==> config.mk <==
export PLATFORM = ihp-sg13g2
export DESIGN_NAME = hazard_ctrl
export DESIGN_NICKNAME = d
export VERILOG_FILES = /design/src/rtl/hazard_ctrl.sv
export SDC_FILE = /design/constraint.sdc
export NUM_CORES = 1
export LEC_CHECK = 0
export BUFFER_PORTS_ARGS = -buffer_cell sg13g2_buf_4
export CORE_MARGIN = 22
export CORE_UTILIZATION = 46
export DETAILED_ROUTE_END_ITERATION = 8
export PLACE_DENSITY = 0.78
export SLEW_MARGIN = 20
export SYNTH_ARGS = -nofsm -noshare
export SYNTH_HDL_FRONTEND = slang
export SYNTH_SLANG_ARGS = --single-unit
==> constraint.sdc <==
create_clock -name clk -period 1.36 [get_ports clk]
set_input_delay 0.068 -clock clk [delete_from_list [all_inputs] [get_ports clk]]
set_output_delay 0.068 -clock clk [all_outputs]
set_load 0.01 [all_outputs]
==> src/rtl/hazard_ctrl.sv <==
// Decode-side interlock: RAW stall/bubble, branch squash, mem-wait freeze, halt drain.
// Outputs are combinational from registered state + current inputs; state updates on the rising edge.
module hazard_ctrl #(
  parameter int CNT_W = 16
) (
  input  logic             clk,
  input  logic             rst,
  input  logic             id_valid,
  input  logic [2:0]       id_rs_sel,
  input  logic             id_rs_used,
  input  logic [2:0]       id_rt_sel,
  input  logic             id_rt_used,
  input  logic             id_wr_en,
  input  logic [2:0]       id_wr_sel,
  input  logic             id_halt,
  input  logic             ex_br_taken,
  input  logic             mem_busy,
  output logic             stall_fd,
  output logic             bubble_de,
  output logic             flush_fd,
  output logic             freeze,
  output logic             halted,
  output logic [CNT_W-1:0] stall_cnt
);

  typedef enum logic [1:0] {RUN, MEM_WAIT, DRAIN, HALTED} state_t;

  typedef struct packed {
    logic       v;
    logic [2:0] sel;
    logic       halt;
  } sb_t;

  // WB is the last stage, so its halt flag is never consulted.
  typedef struct packed {
    logic       v;
    logic [2:0] sel;
  } wb_t;

  state_t           state_q, state_d;
  sb_t              ex_q, ex_d, mem_q, mem_d;
  wb_t              wb_q, wb_d;
  logic [CNT_W-1:0] cnt_q, cnt_d;

  logic rs_hit, rt_hit, hazard;
  logic is_drain, is_halted, frozen;
  logic can_issue, issue_wr, issue_halt;

  always_comb begin
    rs_hit = (ex_q.v  && (ex_q.sel  == id_rs_sel)) ||
             (mem_q.v && (mem_q.sel == id_rs_sel)) ||
             (wb_q.v  && (wb_q.sel  == id_rs_sel));
    rt_hit = (ex_q.v  && (ex_q.sel  == id_rt_sel)) ||
             (mem_q.v && (mem_q.sel == id_rt_sel)) ||
             (wb_q.v  && (wb_q.sel  == id_rt_sel));
    hazard = id_valid && ((id_rs_used && rs_hit) || (id_rt_used && rt_hit));

    is_drain  = (state_q == DRAIN);
    is_halted = (state_q == HALTED);
    frozen    = mem_busy || is_halted;

    // Once a halt is in flight nothing younger may enter the scoreboard.
    can_issue  = !is_drain && !hazard && !ex_br_taken;
    issue_wr   = id_valid && id_wr_en && can_issue;
    issue_halt = id_valid && id_halt && can_issue;
  end

  always_comb begin
    stall_fd  = 1'b0;
    bubble_de = 1'b0;
    flush_fd  = 1'b0;
    freeze    = 1'b0;
    halted    = 1'b0;
    if (!rst) begin
      if (frozen) begin
        freeze   = 1'b1;
        stall_fd = is_halted;
        halted   = is_halted;
      end else if (is_drain) begin
        stall_fd  = 1'b1;
        bubble_de = 1'b1;
        flush_fd  = ex_br_taken;
      end else begin
        stall_fd  = hazard && !ex_br_taken;
        bubble_de = hazard || ex_br_taken;
        flush_fd  = ex_br_taken;
      end
    end
  end

  always_comb begin
    if (frozen) begin
      ex_d  = ex_q;
      mem_d = mem_q;
      wb_d  = wb_q;
    end else begin
      ex_d  = '{v: issue_wr, sel: id_wr_sel, halt: issue_halt};
      mem_d = ex_q;
      wb_d  = '{v: mem_q.v, sel: mem_q.sel};
    end

    cnt_d = cnt_q;
    if ((stall_fd || freeze) && (cnt_q != {CNT_W{1'b1}})) begin
      cnt_d = cnt_q + CNT_W'(1);
    end

    state_d = state_q;
    case (state_q)
      RUN: begin
        if (mem_busy) begin
          state_d = MEM_WAIT;
        end else if (issue_halt) begin
          state_d = DRAIN;
        end
      end
      MEM_WAIT: begin
        if (!mem_busy) begin
          state_d = issue_halt ? DRAIN : RUN;
        end
      end
      DRAIN: begin
        // Halt is about to move into WB: core is stopped from the next cycle.
        if (!mem_busy && mem_q.halt) begin
          state_d = HALTED;
        end
      end
      HALTED:  state_d = HALTED;
      default: state_d = RUN;
    endcase
  end

  always_ff @(posedge clk) begin
    if (rst) begin
      state_q <= RUN;
      ex_q    <= '0;
      mem_q   <= '0;
      wb_q    <= '0;
      cnt_q   <= '0;
    end else begin
      state_q <= state_d;
      ex_q    <= ex_d;
      mem_q   <= mem_d;
      wb_q    <= wb_d;
      cnt_q   <= cnt_d;
    end
  end

  assign stall_cnt = cnt_q;

endmodule

Word-level counts from Yosys, hierarchy flattened
Cells that the tools add are included.
W data, S select, Z words.

storage, ports and cells
  flip-flop bits (word level) = 32
  output and inout bits = 21

cells by class
  add/sub/neg operators = 1
  equal/unequal tests = 13
  muxes and demuxes = 18
  reductions and logical operators = 32

operators by type and width
  cell                     number
  $eq A3 B3 Y1             6
  $logic_and A1 B1 Y1      18
  $add A16 B1 Y16 const B  1
  $ne A16 B16 Y1 const B   1
  $mux W1                  12
  $mux W2                  5
  $logic_or A1 B1 Y1       8
  $pmux W2 S4              1
  $eq A2 B2 Y1 const B     2
  $logic_not A1 Y1         4
  $ne A3 B3 Y1 const B     1
  $reduce_and A3 Y1        1
  $eq A2 B1 Y1 const B     1
  $logic_not A2 Y1         1
  $ne A2 B1 Y1 const B     1
  $ne A2 B2 Y1 const B     1

Logic depth before layout (Yosys ltp)
Gate-level depths: netlist (run 1).

  word-level depth = 14
  gate-level depth with buffers = 8
  gate-level depth less buffers = 6

Least setup slack after synthesis (run 1)
No wires, ideal clock.

  path kind = register -> register
  start point = register cnt_q[0] (netlist: stall_cnt[0])
  end point = register cnt_q[11] (netlist: stall_cnt[11])
  arrival = 1158 ps
  slack = 81 ps
  cell stages (with the launch flop) = 7
  path buffers = 0
  cells stage by stage = dfrbpq_1 -> nand4_1 -> nor3_2 -> and4_2 -> nand2_2 -> nor3_2 -> mux2_1

between the ends
  word-level cells in the longest chain between the ends = 2

ends and longest elaborated chain
  what                                                     line  text
  start: declaration                                       43    logic [CNT_W-1:0] cnt_q, cnt_d;
  start signal: assignment                                 144   cnt_q <= cnt_d;
  branches (longest 2 deep; another with $add A16 B1 Y16)  -

Parallel ways; which one is timed is not known.
A chain may end at the register's enable or synchronous reset.

Worst setup path after layout (run 1)
  start point = register wb_q[0] (netlist name)
  end point = register cnt_q[1] (netlist: stall_cnt[1])

between the ends
  word-level cells in the longest chain between the ends = 12

ends and longest elaborated chain
  what                                    line    text
  start: declaration                      42      wb_t wb_q, wb_d;
  start signal: assignment                143     wb_q <= wb_d;
  $eq A3 B3 Y1 (on tied branches)         52, 55
  $logic_and A1 B1 Y1 (on tied branches)  52, 55
  $logic_or A1 B1 Y1 (on tied branches)   51, 54
  $logic_and A1 B1 Y1                     56      hazard = id_valid && ((id_rs_used && rs_hit) || (id_rt_used && rt_hit));
  $logic_or A1 B1 Y1 *                    56
  $logic_and A1 B1 Y1 *                   56
  $logic_and A1 B1 Y1 *                   84      stall_fd = hazard && !ex_br_taken;
  $mux W1 *                               79      end else if (is_drain) begin
  $mux W1 *                               75      if (frozen) begin
  $mux W1 *                               74      if (!rst) begin
  $logic_or A1 B1 Y1 *                    103     if ((stall_fd || freeze) && (cnt_q != {CNT_W{1'b1}})) begin
  $logic_and A1 B1 Y1 *                   103

Mark *: on every way between the ends. The rest lies on a longest branch, timed or not.

==> results of run 1 <==
-- metrics by stage --
step / setup slack, ps / total power [mW] / hold slack [ps]
after global routing: -23.6 / 1.97 / 31.7
after floorplan: 80.7 / 1.41 / 176
after detailed placement: -29.3 / 1.48 / 256
final: 69.4 / 1.92 / 34.9
after CTS: 2.57 / 1.92 / 26.2
after global placement: 62.0 / 1.47 / 253
-- cell type report --
| type | instances | share of cell area |
|---|---|---|
| clock buffers | 9 | 0.0296 |
| repair buffers | 63 | 0.171 |
| multi-input cells | 147 | 0.357 |
| inverters | 25 | 0.0309 |
| flip-flops and latches | 32 | 0.358 |
| tie cells | 32 | 0.0527 |
-- logic make-up (layout without fill, tap and decap cells) --
logic type | count (synthesis) | count (layout) | share of synthesized area
other | 1 | 32 | 0.00215
multiplexers | 3 | 3 | 0.0162
flip-flops | 32 | 32 | 0.465
AO/OA/AOI/OAI | 51 | 51 | 0.147
XOR/XNOR | 18 | 18 | 0.0776
buffers and inverters | 34 | 97 | 0.0652
AND/OR/NAND/NOR | 75 | 75 | 0.226
-- synth_stat cells (all sizes together) --
cell / n
dfrbpq: 32
inv: 25
o21ai: 18
xnor2: 18
a21oi: 17
nand2: 15
a22oi: 14
nand4: 11
nand3: 10
buf: 9
or3: 9
nor2: 7
and2: 6
nor2b: 5
nor3: 5
and4: 3
mux2: 3
nand3b: 2
a21o: 1
a221oi: 1
and3: 1
nor4: 1
tiehi: 1
-- metal layers --
metal | global-route usage | wire (um) | vias to the layer above | share of wire
Metal1 | - | - | 927 | -
Metal3 | 0.0746 | 2350 | 26 | 0.36
Metal2 | 0.159 | 3960 | 708 | 0.62
Metal4 | 0.000867 | 128 | 0 | 0.020
Metal5 | 0 | 0 | - | 0
-- sequential cells by signal, summed over array words and instances (netlist names) --
signal     flops
wb_q           4
state_q        2
stall_cnt     16
ex_q           5
mem_q          5
-- power by group through the flow --
stage               clock (mW)  sequential [mW]  combinational, mW
detailed placement           0             1.32              0.154
CTS                      0.455             1.31              0.155
global route             0.485             1.31              0.177
global placement             0             1.32              0.150
finish                   0.444             1.31              0.159
floorplan                    0             1.32             0.0810
-- tightest hold or removal path, stage by stage --
cell            delay [ps]
sg13g2_buf_4            60
sg13g2_a22oi_1          60
sg13g2_inv_1            30
-- final timing paths --
kind,slack (ps),to
setup / recovery,70,stall_cnt[1]
hold reg to reg,290,ex_q[0]
hold / removal,30,ex_q[2]
setup reg to reg,70,stall_cnt[1]
-- what timing repair did --
item / CTS / global route
endpoints found under the setup margin: 11 / 17
pin swaps: 3 / 8
hold buffers: 0 / 0
resized for setup: 2 / 10
setup buffers: 2 / 6
==> flow_metrics.env, run 1 <==
export IMPL_status="complete, no violations"
export IMPL_worst_path_stages=8
export IMPL_timing_critical_path_buf_inv=2
export IMPL_clock_tree_from_tritoncts="built"
export IMPL_grt_first_pass_wirelength_um=10300
export IMPL_sw_frac_of_total=0.156
export IMPL_dpl_instance_area_um2=4190
export IMPL_grt_util_overall=0.0559
export IMPL_final_area_um2=4410
export IMPL_arrival_ps=1380
export IMPL_p_leak_nw=192
export IMPL_fin_setup_tns_ps=0
export IMPL_well_tap_count=0
export IMPL_final_layout_size_suffix_gt1_frac=0.214
export IMPL_vdd_ir_drop_worst_uv=3930
export IMPL_layout_cells_most_common_list="49 x sg13g2_buf_4, 32 x sg13g2_tiehi, 26 x sg13g2_dfrbpq_1"
export IMPL_die_area_um2=16800
export IMPL_relSlewSlack=0.919
export IMPL_maxCapViolCount=0
export IMPL_clk_pin_slew_worst_paths_ps=40
export IMPL_cell_type_of_the_slowest_stage_on_the_worst_timing_path="sg13g2_dfrbpq_1"
export IMPL_multi_input_gate_area_um2=1570
export IMPL_syn_inst_count=214
export IMPL_psw_mw=0.298
export IMPL_worstSetupStartpointType="register"
export IMPL_rsz0062_at_grt="true"
export IMPL_fanout_violations=0
export IMPL_hp_start="id_wr_sel[1]"
export IMPL_timing_hold_worst_path_depth=3
export IMPL_detail_route_vias_per_cell=5.39
export IMPL_worst_skew_pair_late_latency_ps=220
export IMPL_critical_path_top_delay_family="simple AND/OR/NAND/NOR gates"
export IMPL_synth_top_area_share=0.465
export IMPL_path_max_fanout=6
export IMPL_hold_violations=0
export IMPL_tightest_slew_ps=203
export IMPL_fmax_mhz=775
export IMPL_period_minus_slack_ps=1290
export IMPL_share_seq_of_total_power=0.685
export IMPL_postSynthAreaPerCell_um2=15.7
export IMPL_areaGrowthSynthToFinish_pct=30.8
export IMPL_final_core_utilization=0.620
export IMPL_timing_critical_path_required_ps=1450
export IMPL_synth_seq_cells=32
export IMPL_cts_made_buffers=9
export IMPL_post_dp_hpwl_um=5290
export IMPL_synth_cell_area_um2=3370
export IMPL_crit_path_cell_trace="xnor2_1 -> nand4_1 -> nand3_1 -> a221oi_1 -> buf_2 -> buf_2 -> or3_2 -> a21oi_1"
export IMPL_antenna_diode_count=0
export IMPL_maximum_number_of_pins_on_one_net_before_global_route_repair=9
export IMPL_clkSinkCount=32
export IMPL_pin_count=39
export IMPL_yosys_warnings=1
export IMPL_cts_root_buf="sg13g2_buf_4"
export IMPL_critical_path_endpoint_category="register"
export IMPL_power_share_clock=0.232
export IMPL_synth_largest_area_cell="sg13g2_dfrbpq_1"
export IMPL_via_count_of_the_first_global_routing_pass=1671
export IMPL_setup_worst_path_class="register to register"
export IMPL_ant_nets=0
export IMPL_ys_seq_area_frac=0.465
export IMPL_via_count=1661
export IMPL_fin_crit_sh=0.949
export IMPL_area_sequential_um2=1580
export IMPL_synth_area_leaders="sg13g2_dfrbpq_1 47%, sg13g2_xnor2_1 7.8%, sg13g2_o21ai_1 4.8%"
export IMPL_final_common_cell="sg13g2_buf_4"
export IMPL_min_delay_path_class="input port to register"
export IMPL_setup_violations=0
export IMPL_grt_overflow=0
export IMPL_crit_path_frequent_cell="sg13g2_buf_2"
export IMPL_comb_power_share=0.083
export IMPL_rr_worst_depth=8
export IMPL_wl_per_cell_um=20.9
export IMPL_crit_path_max_incr_delay_ps=220
export IMPL_cell_internal_pwr_mw=1.62
export IMPL_clk_buf_depth=2
export IMPL_die_width_um=130
export IMPL_n_fill_cell=383
export IMPL_core_area_um2=7110
export IMPL_numPortBuffers=38
export IMPL_r2r_start="wb_q[0]"
export IMPL_total_drc_errors_in_the_routed_layout=0
export IMPL_number_of_antenna_violations_at_the_first_check_in_global_routing=0
export IMPL_die_height_um=130
export IMPL_post_synth_num_cell_types=29
export IMPL_finalNetCount=328
export IMPL_placed_cells=291
export IMPL_final_max_slew_viol_count=0
export IMPL_globalplace_congestion=0.474
export IMPL_drt_pass1_iter_count=4
export IMPL_htreeDepth=3
export IMPL_worst_setup_path_startpoint="wb_q[0]"
export IMPL_postRouteWirelength_um=6430
export IMPL_layoutNonFillerInstCount=308
export IMPL_initialDrtViolationCount=71
export IMPL_num_rows=22
export IMPL_floorplan_initialDensity=0.474
export IMPL_finClkSkew_ps=4.76
export IMPL_power_density_nw_per_um2=435
Note: power is estimated with default switching activity, not from simulation.
==> run 2, diff against run 1 <==
--- a/config.mk
+++ b/config.mk
@@ -9,7 +9,7 @@
 export CORE_MARGIN = 22
 export CORE_UTILIZATION = 46
 export DETAILED_ROUTE_END_ITERATION = 8
-export PLACE_DENSITY = 0.78
+export PLACE_DENSITY = 0.65
 export SLEW_MARGIN = 20
 export SYNTH_ARGS = -nofsm -noshare
 export SYNTH_HDL_FRONTEND = slang
==> constraint.sdc (replaced) <==
create_clock -name clk -period 1.62 [get_ports clk]
set_input_delay 0.081 -clock clk [delete_from_list [all_inputs] [get_ports clk]]
set_output_delay 0.081 -clock clk [all_outputs]
set_load 0.01 [all_outputs]
==> run 2 against run 1 <==
  * Global-route usage fell by 0.081 points
  * Clock skew down 1.7 ps
  * Register-to-register slack improved by 110 ps
  * Die area unchanged
  * Final cell count shrank 3.9%
  * Combinational power is 20% lower
  * Critical path depth shrank 1
  * Power fell by 16%
  * Critical endpoint is now stall_cnt[2]
==> flow_metrics.env, run 2 (synthesized netlist as in run 1, its figures left out) <==
export IMPL_status="complete, no violations"
export IMPL_final_common_cell="sg13g2_buf_4"
export IMPL_well_tap_count=0
export IMPL_min_delay_path_class="input port to register"
export IMPL_finalNetCount=316
export IMPL_relSlewSlack=0.868
export IMPL_postCtsResizedCells=0
export IMPL_hold_violations=0
export IMPL_htreeDepth=3
export IMPL_pin_count=39
export IMPL_gr_usage_metal3=0.0842
export IMPL_areaGrowthSynthToFinish_pct=27.4
export IMPL_share_seq_of_total_power=0.685
export IMPL_grt_util_overall=0.0551
export IMPL_grt_overflow=0
export IMPL_drt_pass1_iter_count=4
export IMPL_grt_use_metal2=0.144
export IMPL_via_count_of_the_first_global_routing_pass=1726
export IMPL_total_drc_errors_in_the_routed_layout=0
export IMPL_num_rows=22
export IMPL_arrival_ps=1530
export IMPL_floorplan_initialDensity=0.474
export IMPL_power_density_nw_per_um2=374
export IMPL_rsz0062_at_grt="false"
export IMPL_grtUsagemetal4=0
export IMPL_power_share_clock=0.236
export IMPL_setup_ws_ps=180
export IMPL_core_area_um2=7110
export IMPL_critical_path_endpoint_category="register"
export IMPL_sw_frac_of_total=0.158
export IMPL_tightest_slew_ps=332
export IMPL_cts_root_buf="sg13g2_buf_4"
export IMPL_path_max_fanout=8
export IMPL_psw_mw=0.255
export IMPL_wl_per_cell_um=20.7
export IMPL_timing_critical_path_required_ps=1710
export IMPL_place_worst_setup_slack_ps=198
export IMPL_antenna_diode_count=0
export IMPL_largest_register_ff_count=16
export IMPL_comb_power_share=0.079
export IMPL_cts_made_buffers=9
export IMPL_final_max_slew_viol_count=0
export IMPL_finClkSkew_ps=3.06
export IMPL_die_area_um2=16800
export IMPL_postRouteWirelength_um=6120
export IMPL_grt_first_pass_wirelength_um=10000
export IMPL_clkSinkCount=32
export IMPL_setup_worst_path_class="register to register"
export IMPL_via_count=1620
export IMPL_layout_cells_most_common_list="47 x sg13g2_buf_4, 32 x sg13g2_dfrbpq_1, 32 x sg13g2_tiehi"
export IMPL_ant_nets=0
export IMPL_cell_internal_pwr_mw=1.35
export IMPL_post_dp_hpwl_um=4910
export IMPL_setup_fix_bufs_post_cts=0
export IMPL_clk_buf_depth=2
export IMPL_initialDrtViolationCount=59
export IMPL_setup_violations=0
export IMPL_period_minus_slack_ps=1440
export IMPL_grt_busiest_layer="Metal2"
export IMPL_fin_setup_tns_ps=0
export IMPL_fin_crit_sh=0.889
export IMPL_p_leak_nw=194
export IMPL_fmax_mhz=695
export IMPL_worstSetupStartpointType="register"
export IMPL_globalplace_congestion=0.477
export IMPL_clock_tree_from_tritoncts="built"
export IMPL_n_fill_cell=404
export IMPL_die_width_um=130
export IMPL_final_layout_size_suffix_gt1_frac=0.189
export IMPL_detail_route_vias_per_cell=5.47
export IMPL_worst_skew_pair_late_latency_ps=220
export IMPL_vdd_ir_drop_worst_uv=2620
export IMPL_fanout_violations=0
export IMPL_maximum_number_of_pins_on_one_net_before_global_route_repair=9
export IMPL_number_of_antenna_violations_at_the_first_check_in_global_routing=0
export IMPL_clk_pin_slew_worst_paths_ps=40
export IMPL_numPortBuffers=38
export IMPL_postCtsHoldBufs=0
export IMPL_die_height_um=130
export IMPL_maxCapViolCount=0
-- run 2: cell count changes in the layout (fill, tap and decap cells not counted), sizes merged --
| cell | previous run | this run |
|---|---|---|
| buf | 72 | 60 |
-- run 2: metal layers --
layer / vias to the layer above / wire, um / part of all wire
Metal1: 900 / - / -
Metal2: 699 / 3430 / 0.56
Metal5: - / 0 / 0
Metal4: 0 / 74 / 0.012
Metal3: 21 / 2620 / 0.43
-- run 2: cell type report --
cell class / count / area [um^2] / area share
clock buffers: 9 / 131 / 0.0304
inverters: 25 / 136 / 0.0317
multi-input cells: 147 / 1570 / 0.367
flip-flops and latches: 32 / 1570 / 0.365
tie cells: 32 / 232 / 0.0541
repair buffers: 51 / 650 / 0.151
-- run 2: metrics by stage --
step / total power, mW / hold slack [ps] / instances / instance area, um^2 / utilization
floorplan: 1.18 / 189 / 245 / 3590 / -
global placement: 1.24 / 245 / 287 / 4160 / 0.586
detailed placement: 1.24 / 246 / 287 / 4160 / 0.586
CTS: 1.62 / 7.59 / 296 / 4290 / 0.604
global route: 1.67 / 2.82 / 296 / 4290 / 0.604
finish: 1.61 / 14.4 / 296 / 4290 / 0.604
-- run 2: power groups by stage --
stage                     clock, mW  sequential [mW]  combinational (mW)
after floorplan                   0             1.11              0.0680
after detailed placement          0             1.11               0.127
after global placement            0             1.11               0.126
after global routing          0.430             1.10               0.143
final                         0.379             1.10               0.127
after CTS                     0.397             1.10               0.128
-- run 2: critical path, stage by stage (launching register included) --
cell and delay, ps:
sg13g2_dfrbpq_1 240, sg13g2_nand4_1 250, sg13g2_nor4_2 240, sg13g2_nand4_1 180, sg13g2_buf_1 170, sg13g2_nand3_1 90
sg13g2_o21ai_1 70, sg13g2_a21oi_1 70
-- run 2: path summary, 6_finish.rpt --
kind,from,to,slack [ps],depth (start not counted)
hold reg to reg,ex_q[0],ex_q[0],280,2
setup / recovery,stall_cnt[1],stall_cnt[2],180,7
hold / removal,rst,stall_cnt[7],10,2
setup reg to reg,stall_cnt[1],stall_cnt[2],180,7
==> run 3, diff against run 2 <==
--- a/config.mk
+++ b/config.mk
@@ -6,6 +6,8 @@
 export NUM_CORES = 1
 export LEC_CHECK = 0
 export BUFFER_PORTS_ARGS = -buffer_cell sg13g2_buf_4
+export CAP_MARGIN = 40
+export CORE_ASPECT_RATIO = 1.75
 export CORE_MARGIN = 22
 export CORE_UTILIZATION = 46
 export DETAILED_ROUTE_END_ITERATION = 8
==> run 3 against run 2 <==
  * Combinational power is essentially flat
  * Cell area increased by 0.25%
  * Worst setup slack got worse by 52 ps
  * Worst hold slack better by 28 ps
  * Flip-flop and latch count stayed put
  * Wire length is 3.2% higher
  * Largest cell class unchanged
==> flow_metrics.env, run 3 (synthesized netlist as in run 1, its figures left out) <==
export IMPL_path_max_fanout=8
export IMPL_worst_setup_path_startpoint="stall_cnt[1]"
export IMPL_detail_route_vias_per_cell=5.64
export IMPL_comb_power_share=0.079
export IMPL_num_rows=29
export IMPL_final_core_utilization=0.610
export IMPL_worstHoldEndpoint="ex_q[4]"
export IMPL_arrival_ps=1590
export IMPL_worstSetupStartpointType="register"
export IMPL_cts_root_buf="sg13g2_buf_4"
export IMPL_fanout_violations=0
export IMPL_antenna_diode_count=0
export IMPL_fin_crit_sh=0.921
export IMPL_timing_critical_path_required_ps=1720
export IMPL_number_of_antenna_violations_at_the_first_check_in_global_routing=0
export IMPL_core_area_um2=7050
export IMPL_via_count=1680
export IMPL_finalNetCount=318
export IMPL_power_density_nw_per_um2=373
export IMPL_worst_skew_pair_late_latency_ps=220
export IMPL_rr_worst_depth=7
export IMPL_routedLengthmetal2_um=3520
export IMPL_hp_start="id_wr_en"
export IMPL_htreeDepth=3
export IMPL_floorplan_initialDensity=0.478
export IMPL_finClkSkew_ps=5.37
export IMPL_whs_ps=42.6
export IMPL_final_layout_size_suffix_gt1_frac=0.181
export IMPL_die_area_um2=17100
export IMPL_relSlewSlack=0.864
export IMPL_psw_mw=0.251
export IMPL_timing_hold_worst_path_depth=3
export IMPL_post_dp_hpwl_um=5250
export IMPL_worst_r2r_setup_slack_ps=130
export IMPL_wl_metal3_um=2540
export IMPL_globalplace_congestion=0.519
export IMPL_placed_cells=289
export IMPL_final_common_cell="sg13g2_buf_4"
export IMPL_area_sequential_um2=1570
export IMPL_critical_path_endpoint_category="register"
export IMPL_r2r_start="stall_cnt[1]"
export IMPL_die_width_um=109
export IMPL_fmax_mhz=670
export IMPL_n_fill_cell=401
export IMPL_clkSinkCount=32
export IMPL_total_drc_errors_in_the_routed_layout=0
export IMPL_maximum_number_of_pins_on_one_net_before_global_route_repair=9
export IMPL_largest_register_ff_count=16
export IMPL_period_minus_slack_ps=1490
export IMPL_grt_util_overall=0.0549
export IMPL_rr_endpoint="stall_cnt[8]"
export IMPL_cell_internal_pwr_mw=1.35
export IMPL_clk_buf_depth=2
export IMPL_ant_nets=0
export IMPL_power_share_clock=0.235
export IMPL_areaGrowthSynthToFinish_pct=27.7
export IMPL_power_total_mw=1.60
export IMPL_min_delay_path_class="input port to register"
export IMPL_vdd_ir_drop_worst_uv=3650
export IMPL_setup_violations=0
export IMPL_final_max_slew_viol_count=0
export IMPL_wl_per_cell_um=21.2
export IMPL_routed_wl_metal4_um=262
export IMPL_postCtsHoldBufs=0
export IMPL_p_leak_nw=190
export IMPL_grt_first_pass_wirelength_um=10100
export IMPL_multi_input_gate_area_um2=1570
export IMPL_initialDrtViolationCount=62
export IMPL_rsz0062_at_grt="false"
export IMPL_status="complete, no violations"
export IMPL_sw_frac_of_total=0.157
export IMPL_layout_cells_most_common_list="47 x sg13g2_buf_4, 32 x sg13g2_dfrbpq_1, 32 x sg13g2_tiehi"
export IMPL_fin_setup_tns_ps=0
export IMPL_tightest_slew_ps=341
export IMPL_share_seq_of_total_power=0.687
export IMPL_well_tap_count=0
export IMPL_maxCapViolCount=0
export IMPL_drt_pass1_iter_count=4
export IMPL_numPortBuffers=38
export IMPL_via_count_of_the_first_global_routing_pass=1642
export IMPL_clk_pin_slew_worst_paths_ps=40
export IMPL_die_height_um=157
export IMPL_pin_count=39
export IMPL_setup_worst_path_class="register to register"
export IMPL_cts_made_buffers=9
export IMPL_hold_violations=0
export IMPL_postRouteWirelength_um=6320
export IMPL_clock_tree_from_tritoncts="built"
export IMPL_grt_overflow=0
export IMPL_layoutNonFillerInstCount=298
-- run 3: how the worst max path moves through the flow --
| stage | cells after the start | slack, ps | to |
|---|---|---|---|
| floorplan | 6 | 340 | stall_cnt[11] |
| global placement | 8 | 170 | stall_cnt[9] |
| detailed placement | 7 | 130 | stall_cnt[8] |
| CTS | 7 | 120 | stall_cnt[2] |
| global route | 7 | 3 | stall_cnt[1] |
| finish | 7 | 130 | stall_cnt[8] |
-- run 3: metrics by stage --
| stage | area (um^2) | worst slack (ps) |
|---|---|---|
| final | 4300 | 128 |
| after global routing | 4300 | 2.88 |
| after CTS | 4300 | 115 |
| after detailed placement | 4170 | 126 |
| after global placement | 4170 | 171 |
| after floorplan | 3590 | 341 |
-- run 3: per-layer routing --
| layer | part of all wire | vias up | track usage |
|---|---|---|---|
| Metal2 | 0.56 | 733 | 0.156 |
| Metal1 | - | 911 | - |
| Metal4 | 0.041 | 0 | 0.000584 |
| Metal3 | 0.40 | 36 | 0.0757 |
| Metal5 | 0 | - | 0 |
-- run 3: layout make-up --
type                    count  share of cell area
clock buffers               9              0.0304
inverters                  25              0.0316
multi-input cells         147               0.366
flip-flops and latches     32               0.364
tie cells                  32              0.0540
repair buffers             53               0.154
-- run 3: worst max-delay path: stages (launching register included) --
cell and delay, ps:
sg13g2_dfrbpq_1 250, sg13g2_nand4_1 270, sg13g2_nor4_2 250, sg13g2_nand4_1 180
sg13g2_buf_1 180, sg13g2_nand4_1 100, sg13g2_or3_1 90, sg13g2_a21oi_1 50
-- run 3: power by group through the flow --
stage | clock (mW) | sequential (mW) | combinational [mW]
finish | 0.376 | 1.10 | 0.126
global route | 0.420 | 1.10 | 0.142
CTS | 0.390 | 1.10 | 0.126
detailed placement | 0 | 1.11 | 0.126
global placement | 0 | 1.11 | 0.125
floorplan | 0 | 1.11 | 0.0680
-- run 3: repair_timing --
item,CTS,global route
setup endpoints to repair,0,1
gates resized for setup,0,0
setup buffers,0,0
